`src/rtl/mux_pkg.sv`:
```
// Shared constants and types for the 4:1 mux path and its select arbiter.
package mux_pkg;

  localparam int unsigned N_IN  = 4;
  localparam int unsigned SEL_W = 2;

  typedef enum logic {
    IDLE  = 1'b0,
    GRANT = 1'b1
  } arb_state_t;

  // One-hot decode of a mux select code.
  function automatic logic [N_IN-1:0] onehot(input logic [SEL_W-1:0] idx);
    onehot = N_IN'(1) << idx;
  endfunction

endpackage

```
`src/rtl/rr_pick4.sv`:
```
// Circular first-set search over four requests starting at a given index.
module rr_pick4
  import mux_pkg::*;
(
  input  logic [N_IN-1:0]  req,
  input  logic [SEL_W-1:0] start,
  output logic             found,
  output logic [SEL_W-1:0] idx
);

  logic [SEL_W-1:0] cand;

  // Walk offsets from farthest to nearest so the nearest set bit wins.
  always_comb begin
    found = |req;
    idx   = start;
    cand  = start;
    for (int k = int'(N_IN) - 1; k >= 0; k--) begin
      cand = start + SEL_W'(k);
      if (req[cand]) idx = cand;
    end
  end

endmodule

```
`src/rtl/rr_sel_arbiter4.sv`:
```
// Round-robin arbiter driving the 4:1 mux select with a minimum grant dwell.
module rr_sel_arbiter4
  import mux_pkg::*;
#(
  parameter int unsigned DWELL = 4,
  parameter int unsigned CW    = $clog2(DWELL + 1)
) (
  input  logic             clk,
  input  logic             rst,
  input  logic [N_IN-1:0]  req,
  input  logic             lock,
  output logic [SEL_W-1:0] sel,
  output logic [N_IN-1:0]  grant,
  output logic             valid,
  output logic             switch
);

  arb_state_t       state;
  arb_state_t       state_nxt;
  logic [SEL_W-1:0] ptr;
  logic [SEL_W-1:0] ptr_nxt;
  logic [CW-1:0]    cnt;
  logic [CW-1:0]    cnt_nxt;
  logic [SEL_W-1:0] sel_nxt;
  logic [N_IN-1:0]  grant_nxt;
  logic             valid_nxt;
  logic             switch_nxt;

  logic [SEL_W-1:0] start;
  logic             found;
  logic [SEL_W-1:0] idx;
  logic             dropped;
  logic             expired;
  logic             take;

  // Idle searches from the priority pointer, rotation searches past the holder.
  assign start   = (state == IDLE) ? ptr : sel + SEL_W'(1);
  assign dropped = !req[sel];
  assign expired = (cnt == CW'(DWELL)) && !lock;

  rr_pick4 u_pick (
    .req   (req),
    .start (start),
    .found (found),
    .idx   (idx)
  );

  // State register.
  always_ff @(posedge clk) begin
    if (rst) state <= IDLE;
    else     state <= state_nxt;
  end

  // Next-state: enter GRANT on any request, leave only when the holder drops alone.
  always_comb begin
    state_nxt = state;
    case (state)
      IDLE:    if (found) state_nxt = GRANT;
      GRANT:   if (dropped && !found) state_nxt = IDLE;
      default: state_nxt = IDLE;
    endcase
  end

  // Next output/datapath values; a drop outranks expiry, lock only blocks expiry.
  always_comb begin
    take       = 1'b0;
    sel_nxt    = sel;
    grant_nxt  = grant;
    valid_nxt  = valid;
    switch_nxt = 1'b0;
    cnt_nxt    = cnt;
    ptr_nxt    = ptr;
    case (state)
      IDLE: begin
        if (found) take = 1'b1;
      end
      GRANT: begin
        if (dropped) begin
          if (found) begin
            take = 1'b1;
          end else begin
            grant_nxt = '0;
            valid_nxt = 1'b0;
            cnt_nxt   = '0;
          end
        end else if (expired) begin
          take = 1'b1;
        end else begin
          cnt_nxt = (cnt == CW'(DWELL)) ? cnt : cnt + CW'(1);
        end
      end
      default: begin
        grant_nxt = '0;
        valid_nxt = 1'b0;
      end
    endcase
    if (take) begin
      sel_nxt    = idx;
      grant_nxt  = onehot(idx);
      valid_nxt  = 1'b1;
      switch_nxt = (idx != sel);
      cnt_nxt    = CW'(1);
      ptr_nxt    = idx + SEL_W'(1);
    end
  end

  // Output and datapath registers.
  always_ff @(posedge clk) begin
    if (rst) begin
      sel    <= '0;
      grant  <= '0;
      valid  <= 1'b0;
      switch <= 1'b0;
      cnt    <= '0;
      ptr    <= '0;
    end else begin
      sel    <= sel_nxt;
      grant  <= grant_nxt;
      valid  <= valid_nxt;
      switch <= switch_nxt;
      cnt    <= cnt_nxt;
      ptr    <= ptr_nxt;
    end
  end

endmodule
```
`config.mk`:
```
export PLATFORM = ihp-sg13g2
export DESIGN_NAME = rr_sel_arbiter4
export DESIGN_NICKNAME = d
export VERILOG_FILES = /design/src/rtl/mux_pkg.sv /design/src/rtl/rr_pick4.sv /design/src/rtl/rr_sel_arbiter4.sv
export SDC_FILE = /design/constraint.sdc
export NUM_CORES = 1
export LEC_CHECK = 0
export BUFFER_PORTS_ARGS = -buffer_cell sg13g2_buf_4
export CORE_AREA = 18 18 81 84
export CTS_BUF_LIST = sg13g2_buf_2 sg13g2_buf_4 sg13g2_buf_8
export CTS_CLUSTER_DIAMETER = 150
export DETAILED_ROUTE_END_ITERATION = 6
export DIE_AREA = 0 0 99 102
export PLACE_DENSITY = 0.69
export SYNTH_ARGS = -nofsm -noshare
export SYNTH_HDL_FRONTEND = slang
export SYNTH_HIERARCHICAL = 1
export SYNTH_SLANG_ARGS = --single-unit
```
`constraint.sdc`:
```
create_clock -name clk -period 1.42 [get_ports clk]
set_clock_uncertainty 0.05 [all_clocks]
set_input_delay 0.071 -clock clk [delete_from_list [all_inputs] [get_ports clk]]
set_output_delay 0.071 -clock clk [all_outputs]
set_load 0.05 [all_outputs]
```
# --- Yosys cells after proc, flatten, opt, wreduce, memory -nomap -nowiden ---
# Cells that the tools add are included.
classes:
  n_addsub: 6
  magnitude_cmp: 5
  n_eq_ne: 10
  shifts: 1
  mux: 35
  n_bitwise: 2
  reduce_logical: 12
op_table:
  columns: ["cell", "count"]
  rows:
  - ["$mux W4", 4]
  - ["$lt A2 B3 Y1 const B", 5]
  - ["$mux W1", 15]
  - ["$mux W3", 4]
  - ["$bmux W1 S2", 5]
  - ["$mux W2", 5]
  - ["$reduce_and A4 Y1", 2]
  - ["$add A2 B1 Y2 const B", 3]
  - ["$ne A2 B2 Y1 const B", 3]
  - ["$ne A3 B3 Y1 const B", 2]
  - ["$add A2 B2 Y2 const B", 2]
  - ["$ne A2 B1 Y1 const B", 2]
  - ["$pmux W1 S2", 2]
  - ["$reduce_or A2 Y1", 2]
  - ["$reduce_or A4 Y1", 1]
  - ["$shl A1 B2 Y4 const A", 1]
  - ["$add A3 B1 Y3 const B", 1]
  - ["$eq A3 B3 Y1 const B", 1]
  - ["$logic_not A1 Y1", 3]
  - ["$ne A3 B1 Y1 const B", 1]
  - ["$reduce_and A3 Y1", 1]
  - ["$logic_and A1 B1 Y1", 2]
  - ["$ne A2 B2 Y1", 1]
  - ["$not A1 Y1", 2]
  - ["$reduce_bool A2 Y1", 1]
totals:
  ff_bits: 14
  inputBits: 7
  output_inout_bits: 8
  elab_cells: 79

# --- Logic depth before layout (Yosys ltp) ---
# Gate-level depths: netlist of run 1.
logic_depth:
  ltp_word: 11
  ltp_mapped: 13
  mapped_depth_nobuf: 11

# --- Modules after synthesis ---
# The synthesis of run 1 kept the hierarchy.
modules_own_cells:
  columns: ["module", "n_inst", "cells_each", "area_per_inst_um2", "seq_area_each_um2"]
  rows:
  - ["rr_sel_arbiter4", 1, 106, 1596.6, 685.8]
  - ["rr_pick4", 1, 19, 181.4, 0.0]

# --- Worst setup path after synthesis of run 1 ---
# No wires, ideal clock.
synth_path:
  path_kind: "register to register"
  startpoint: "reg sel[0]"
  endpoint: "reg ptr[1]"
  setup_time_ps: 126
  arrival_time_ps: 1277
  t_required_ps: 1244
  path_slack_ps: -33
  stages_incl_launch_ff: 11
  n_path_buf: 0
  period_less_slack_ps: 1453
  cell_sequence: "dfrbpq_1 > xnor2_1 > a21oi_1 > inv_2 > o21ai_1 > a21oi_1 > nor3_2 > nand2b_1 > nand2_1 > a21oi_1 > nor3_1"
synth_between:
  elab_chain_len: 10
  elab_cells_between_ends: 22
  cone_classes: "add/sub (5); mux (17)"
synth_lines:
  columns: ["element", "line_no", "source"]
  rows:
  - ["from (decl)", "rr_sel_arbiter4.sv:12", "output logic [SEL_W-1:0] sel,"]
  - ["from (signal assigned)", "rr_sel_arbiter4.sv:117", "sel <= sel_nxt;"]
  - ["$add A2 B1 Y2 *", "rr_sel_arbiter4.sv:37", "assign start = (state == IDLE) ? ptr : sel + SEL_W'(1);"]
  - ["$mux W2 *", "rr_sel_arbiter4.sv:37", null]
  - ["via start[1]", "rr_sel_arbiter4.sv:29", "logic [SEL_W-1:0] start;"]
  - ["$add A2 B2 Y2", "rr_pick4.sv:19", "cand = start + SEL_W'(k);"]
  - ["$bmux W1 S2", "rr_pick4.sv:20", "if (req[cand]) idx = cand;"]
  - ["$mux W1 (implied by the code)", "rr_pick4.sv:20", null]
  - ["$mux W2 (3 in a row)", "rr_pick4.sv:20", null]
  - ["$mux W2 *", "rr_pick4.sv:20", null]
  - ["via idx[0]", "rr_sel_arbiter4.sv:31", "logic [SEL_W-1:0] idx;"]
  - ["$add A2 B1 Y2 *", "rr_sel_arbiter4.sv:103", "ptr_nxt = idx + SEL_W'(1);"]
  - ["to (signal assigned)", "rr_sel_arbiter4.sv:122", "ptr <= ptr_nxt;"]
  - ["to (decl)", "rr_sel_arbiter4.sv:20", "logic [SEL_W-1:0] ptr;"]
# The timed path passes the listed nets; every way through them passes the cells marked *. The select of a mux whose other input is x is not followed.
# A chain may end at the register's enable or synchronous reset.

# --- Final worst setup path of run 1 ---
# Ends and elaborated chain as after synthesis.

==> results of run 1 <==
-- routing by layer --
metal / GRT usage [%] / vias up / wire [um]
Metal5: 0 / - / 0
Metal4: 0 / 0 / 86
Metal3: 6.95 / 23 / 1380
Metal2: 13.0 / 434 / 1830
Metal1: - / 522 / -
-- critical path, stage by stage (launching register included) --
cell	delay, ns
sg13g2_dfrbpq_2	0.23
sg13g2_xnor2_1	0.10
sg13g2_a21oi_1	0.11
sg13g2_buf_1	0.11
sg13g2_nor2_1	0.06
sg13g2_a22oi_1	0.07
sg13g2_a21o_2	0.19
sg13g2_nand2b_1	0.11
sg13g2_nand2_1	0.06
sg13g2_a21oi_1	0.04
sg13g2_nor3_1	0.09
-- power groups by stage --
stage                     logic (W)  clock network, W  registers (W)
after CTS                  0.000280          0.000147       0.000609
after global routing       0.000323          0.000157       0.000609
after detailed placement   0.000279                 0       0.000622
after floorplan            0.000159                 0       0.000663
after global placement     0.000275                 0       0.000621
final                      0.000297          0.000143       0.000606
-- flip-flops by register name, indices dropped and copies added, names as in the netlist --
signal  count
switch      1
state       1
cnt         3
valid       1
ptr         2
sel         2
grant       4
-- placed cells by master (no fill, tap or decap), drive strengths merged, types with 2 or more instances in the layout --
cell type  synthesis  layout
buf                7      36
a21oi             24      24
tiehi              1      14
dfrbpq            14      14
o21ai             12      12
inv               11      11
nand2              9       9
nand2b             8       8
nor3               6       6
nor2               5       5
nor4               4       4
a21o               4       4
xnor2              3       3
nand3              3       3
a22oi              3       3
a221oi             2       2
nor2b              2       2
-- synth_stat cells, types with 2 or more instances --
| master | number |
|---|---|
| sg13g2_a21o_1 | 4 |
| sg13g2_a21oi_1 | 24 |
| sg13g2_a221oi_1 | 2 |
| sg13g2_a22oi_1 | 3 |
| sg13g2_buf_1 | 3 |
| sg13g2_buf_4 | 2 |
| sg13g2_dfrbpq_1 | 14 |
| sg13g2_inv_1 | 7 |
| sg13g2_inv_2 | 3 |
| sg13g2_nand2_1 | 9 |
| sg13g2_nand2b_1 | 8 |
| sg13g2_nand3_1 | 3 |
| sg13g2_nor2_1 | 4 |
| sg13g2_nor3_1 | 5 |
| sg13g2_nor4_1 | 4 |
| sg13g2_o21ai_1 | 12 |
| sg13g2_xnor2_1 | 3 |
-- timing repair --
action,CTS,global route
hold endpoints to repair,0,0
gates resized for setup,0,1
endpoints found under the setup margin,0,5
setup buffers,0,6
-- kinds of logic (layout without fill, tap and decap cells) --
kind of cell	count (synthesis)	in the layout	synth area share (%)
AO/OA/AOI/OAI	45	45	24.7
AND/OR/NAND/NOR	42	42	22.0
buffers and inverters	18	47	8.67
flip-flops	14	14	38.6
XOR/XNOR	3	3	2.45
multiplexers	2	2	3.16
other	1	14	0.408
-- cell type report --
class                           instances  area share [%]
Clock buffer                            4            1.68
Tie cell                               14            4.69
Timing Repair Buffer                   32            15.4
Multi-Input combinational cell         92            43.1
Inverter                               11            3.27
Sequential cell                        14            31.9
-- how the worst min path moves through the flow --
stage | startpoint | endpoint | slack (ns) | cells past startpoint
after floorplan | lock | cnt[0]$_SDFFE_PP0P_ | 0.22 | 3
after global placement | ptr[0]$_SDFFE_PP0P_ | ptr[0]$_SDFFE_PP0P_ | 0.26 | 2
after detailed placement | ptr[0]$_SDFFE_PP0P_ | ptr[0]$_SDFFE_PP0P_ | 0.26 | 2
after CTS | lock | cnt[0]$_SDFFE_PP0P_ | 0.10 | 4
after global routing | lock | cnt[0]$_SDFFE_PP0P_ | 0.14 | 4
final | lock | cnt[0]$_SDFFE_PP0P_ | 0.11 | 4
-- per-stage QoR --
| step | setup slack [ns] | std cells | power (W) |
|---|---|---|---|
| floorplan | 0.0251 | 138 | 0.000822 |
| global placement | 0.0960 | 157 | 0.000896 |
| detailed placement | 0.0548 | 157 | 0.000902 |
| CTS | 0.0419 | 161 | 0.00104 |
| global route | -0.00273 | 167 | 0.00109 |
| finish | 0.0908 | 167 | 0.00105 |
==> metrics, run 1 <==
CP Capture Type flip-flop; initial antenna violation count 0; worst-case register-to-register setup slack 0.09 ns; critical path startpoint category flip-flop; final routed DRC violation total 0; number of instances in the synthesized netlist 125; Final Hold Viols 0; Synth Flop Type sg13g2_dfrbpq_1; area delta synth->final 21.7%; per-instance average area after synthesis 14.2 sq um; worst-path maximum fanout 6; Root Buffer Master sg13g2_buf_2; Cell Area, Placed 2080 sq um; TritonCTS clock tree done; final wirelength 3300 um; sequential share of power 57.9%; clock slew at the register clock pins of the worst setup and hold paths 0.10 ns; sum of negative setup slack 0 ns; die height 102 um; switching share of power roughly 27%; Critical Path End ptr[1]$_SDFFE_PP0P_; count of distinct cell types in the synthesized netlist 32; MaxCap Viol Count 0; Clock H-tree levels 1; Vias/cell 5.86; number of slew-limit violations in the final report 0; Antenna Violating Nets Remaining 0; P_int 0.000760 W; net switching power about 0.00029 W; HPWL Detailed 2610 um; CTS Hold Buffers Added 0; placement row count 17; wire length of the first global-routing pass approximately 5500 um; total of fill cells in the finished design 237; Synth area leader sg13g2_dfrbpq_1; transition time at the pin with the least slew margin 0.176 ns; combinational share of power between 20 and 30%; tap cells 0; synthesis-stage register bit count 14; die outline area a little over 10,000 sq um; Final Setup Violations 0; warnings from Yosys 4; pins over their fanout limit 0; fraction of the cycle the final worst path needs 93.6%; global placement routability congestion between 0.5 and 0.6; Fmax between 700 and 800 MHz; share of final-layout standard cells stronger than drive strength 1 17.4%; Clock Path Buffers 2; Worst Hold Class in2reg; TritonCTS Buffers 3; netlist area before placement around 1800 sq um; via count of the first global-routing pass 936; beginning of the critical path sel[0]$_SDFFE_PP0P_; number of top-level design ports 15; CTS Sinks 14; worst reg2reg path endpoint ptr[1]$_SDFFE_PP0P_; count of port buffers added during placement 14; Worst Reg2Reg Path Length in Cells 10; Die Wd 99 um; clock insertion delay at the later pin of the skew report about 0.19 ns; static power due to leakage between 100 and 150 nW; core footprint ~4000 sq um; multi-input logic area 933 sq um; Crit path required time 1.43 ns; number of detailed-route iterations in the first pass 4; detail-routed net length per standard cell 19.7 um; leading post-synthesis cells by cell area sg13g2_dfrbpq_1, sg13g2_a21oi_1, sg13g2_o21ai_1; finished layout cell area 2160 sq um; total routing usage reported by global routing roughly 4.8%; number of antenna cells inserted 0; sequential cell area 689 sq um; Max transition margin 93.0%; Initial Util 44.3%; hold slack final roughly 0.11 ns; startpoint of the lowest-slack register-to-register path sel[0]$_SDFFE_PP0P_; power density of the placed cells around 480 nW/um^2; top-area cell type share of the netlist area between 30% and 40%; post-synthesis sequential area ratio 38.6%; Final Critical Period 1.33 ns; grt ovf 0; Clock power frac 13.6%; Post-Route Utilization between 50% and 60%; detailed-route via count 979; category of the critical setup timing path reg2reg; VDD IR-drop max ~3.9 mV; fin nets 175; worst endpoint data arrival time 1.34 ns; result of the run finished clean; maximum number of pins on one net before global-route repair 9; number of DRC markers in iteration 0 119
No activity file was read; power rests on OpenSTA's default activity.
==> run 2, diff against run 1 <==
CELL_PAD_IN_SITES_DETAIL_PLACEMENT = 0   (was unset)
CELL_PAD_IN_SITES_GLOBAL_PLACEMENT = 1   (was unset)
CORE_AREA = unset   (was 18 18 81 84)
CORE_UTILIZATION = 41   (was unset)
DIE_AREA = unset   (was 0 0 99 102)
PLACE_DENSITY = unset   (was 0.69)
PLACE_DENSITY_LB_ADDON = 0.1   (was unset)
==> run 2 against run 1 <==
- global-route usage down 0.23 points
- sequential share of layout area down 0.95 points
- register-to-register slack worse by 0.03 ns
- via count up 2.5%
- largest cell class unchanged
- highest routed layer unchanged
- flip-flop and latch count unchanged
- utilization down 0.65 points
- clock-buffer cell count unchanged
- sequential power about the same
- clock power down 6%
- non-clock buffer count up 7
==> metrics, run 2 (same netlist as run 1, synthesis figures left out) <==
registers with the highest flip-flop counts grant (4), cnt (3) (unchanged); total of fill cells in the finished design 246 (was 237); TritonCTS clock tree done (unchanged); number of flip-flops in the largest register 4 (unchanged); final wirelength 3430 um (was 3300 um); Vias/cell 5.76 (was 5.86); Total Power 0.00105 W (about the same); Die Wd 101 um (was 99 um); sequential cell area 691 sq um (was 689 sq um); worst-path maximum fanout 4 (was 6); Antenna Violating Nets Remaining 0 (unchanged); die outline area 10,200 sq um (was 10,100 sq um); hold slack final 0.0722 ns (was 0.109 ns); category of the critical setup timing path reg2reg (unchanged); wire length of the first global-routing pass 5570 um (was 5520 um); fraction of the cycle the final worst path needs 95.4% (was 93.6%); number of cells on the worst hold path 4 (unchanged); Clock Path Buffers 2 (unchanged); Final Hold Viols 0 (unchanged); transition time at the pin with the least slew margin 0.157 ns (was 0.176 ns); highest-count cells in the layout ignoring fill and taps sg13g2_a21oi_1, sg13g2_buf_1, sg13g2_buf_4, sg13g2_tiehi, sg13g2_o21ai_1 (was sg13g2_a21oi_1, sg13g2_buf_1, sg13g2_tiehi, sg13g2_buf_4); Root Buffer Master sg13g2_buf_2 (unchanged); Post-Route Utilization 53.3% (was 54.0%); Worst Reg2Reg Path Length in Cells 10 (unchanged); number of antenna cells inserted 0 (unchanged); detailed-route via count 1,003 (was 979); clock slew at the register clock pins of the worst setup and hold paths 0.08 ns (was 0.10 ns); CTS Sinks 14 (unchanged); multi-input logic area 938 sq um (was 933 sq um); WP buf/inv 3 (was 1); crit-path leading delay family compound AO/OA/AOI/OAI gates (unchanged); initial antenna violation count 0 (unchanged); global placement routability congestion 0.473 (was 0.508); CP dominant cell by count sg13g2_buf_2 (was sg13g2_a21oi_1); Initial Util 42.4% (was 44.3%); static power due to leakage 132 nW (was 125 nW); number of top-level design ports 15 (unchanged); CP Capture Type flip-flop (unchanged); cell with the largest stage delay on the worst path sg13g2_dfrbpq_2 (unchanged); grt ovf 0 (unchanged); worst endpoint data arrival time 1.34 ns (about the same); maximum number of pins on one net before global-route repair 9 (unchanged); MaxCap Viol Count 0 (unchanged); Final Setup Violations 0 (unchanged); number of slew-limit violations in the final report 0 (unchanged); pins over their fanout limit 0 (unchanged); critical path startpoint category flip-flop (unchanged); VDD IR-drop max 4.01 mV (was 3.92 mV); placement row count 17 (unchanged); share of final-layout standard cells stronger than drive strength 1 20.7% (was 17.4%); Crit path required time 1.40 ns (was 1.43 ns); Final Critical Period 1.35 ns (was 1.33 ns); tap cells 0 (unchanged); count of port buffers added during placement 14 (unchanged); via count of the first global-routing pass 993 (was 936); result of the run finished clean (unchanged); detail-routed net length per standard cell 19.7 um (about the same); area delta synth->final 25.8% (was 21.7%); Clock H-tree levels 1 (unchanged); number of DRC markers in iteration 0 55 (was 119); Fmax 738 MHz (was 752 MHz); number of detailed-route iterations in the first pass 4 (unchanged); delay of the slowest cell on the worst path 0.23 ns (about the same); instance count on the critical path 10 (unchanged); power density of the placed cells 470 nW/um^2 (was 483 nW/um^2); largest register by flop count grant (unchanged); clock insertion delay at the later pin of the skew report 0.18 ns (was 0.19 ns); TritonCTS Buffers 3 (unchanged); total routing usage reported by global routing 4.60% (was 4.83%); series of cell instances along the critical path buf_2, nor2_1, a21oi_2, inv_2, o21ai_1, a21oi_1, nor3_2, buf_2, xnor2_1, a221oi_1 (was xnor2_1, a21oi_1, buf_1, nor2_1, a22oi_1, a21o_2, nand2b_1, nand2_1, a21oi_1, nor3_1); most common library cell in the layout ignoring fill and taps sg13g2_a21oi_1 (unchanged); fin nets 182 (was 175); CTS Hold Buffers Added 0 (unchanged); die height 101 um (was 102 um); core footprint 4190 sq um (was 4010 sq um); final routed DRC violation total 0 (unchanged); Worst Hold Class in2reg (unchanged); RSZ-0062 raised after global routing true; HPWL Detailed 2560 um (was 2610 um); Max transition margin 93.7% (was 93.0%)
## run 2: cell types whose count changed in the layout (fill, tap and decap cells not counted), sizes merged
cell,change
buf,+7
## run 2: metal layers
| metal | vias up | wire, um | GRT usage [%] | share of wire (%) |
|---|---|---|---|---|
| Metal3 | 17 | 1490 | 7.01 | 44 |
| Metal2 | 451 | 1860 | 12.1 | 54 |
| Metal1 | 535 | - | - | - |
| Metal5 | - | 0 | 0 | 0 |
| Metal4 | 0 | 73 | 0 | 2.1 |
## run 2: cell type report
| cell class | instances | area share (%) |
|---|---|---|
| tie cells | 14 | 4.54 |
| inverters | 11 | 3.24 |
| flip-flops and latches | 14 | 30.9 |
| multi-input cells | 92 | 41.9 |
| clock buffers | 4 | 1.62 |
| repair buffers | 39 | 17.8 |
## run 2: power breakdown
group	internal (W)	switching (W)
Sequential	0.000585	0.0000224
Combinational	0.000131	0.000181
Clock	0.0000559	0.0000780
Total	0.000771	0.000281
## run 2: repair_timing
| item | CTS | global route |
|---|---|---|
| setup endpoints to repair | 4 | 8 |
| resized for setup | 0 | 4 |
| pin swaps | 1 | 6 |
| gates cloned | 0 | 0 |
| endpoints found under the hold margin | 0 | 0 |
| setup buffers | 1 | 9 |
## run 2: path summary, 6_finish.rpt
| check | to | start | slack [ns] |
|---|---|---|---|
| setup / recovery | switch$_SDFF_PP0_ | state$_SDFF_PP0_ | 0.07 |
| hold / removal | grant[0]$_SDFFE_PP0P_ | rst | 0.07 |
| setup reg to reg | switch$_SDFF_PP0_ | state$_SDFF_PP0_ | 0.07 |
| hold reg to reg | ptr[0]$_SDFFE_PP0P_ | ptr[0]$_SDFFE_PP0P_ | 0.28 |
## run 2: stage by stage
stage	cell area [sq um]	instances	worst slack, ns	setup TNS [ns]
floorplan	1880	138	0.0251	0
global placement	2100	160	0.00649	0
detailed placement	2100	160	-0.00829	-0.00829
CTS	2150	165	0.00569	0
global route	2240	174	-0.0528	-0.226
finish	2240	174	0.0652	0
## run 2: worst reg2reg max path, delay by kind of cell (launching register included)
family	cells	stage delay (ns)
xor gates and xnor gates	1	0.07
and+or+nand+nor	2	0.19
buffers and inverters	3	0.27
DFF	1	0.23
AOI/OAI and AO/OA	4	0.42
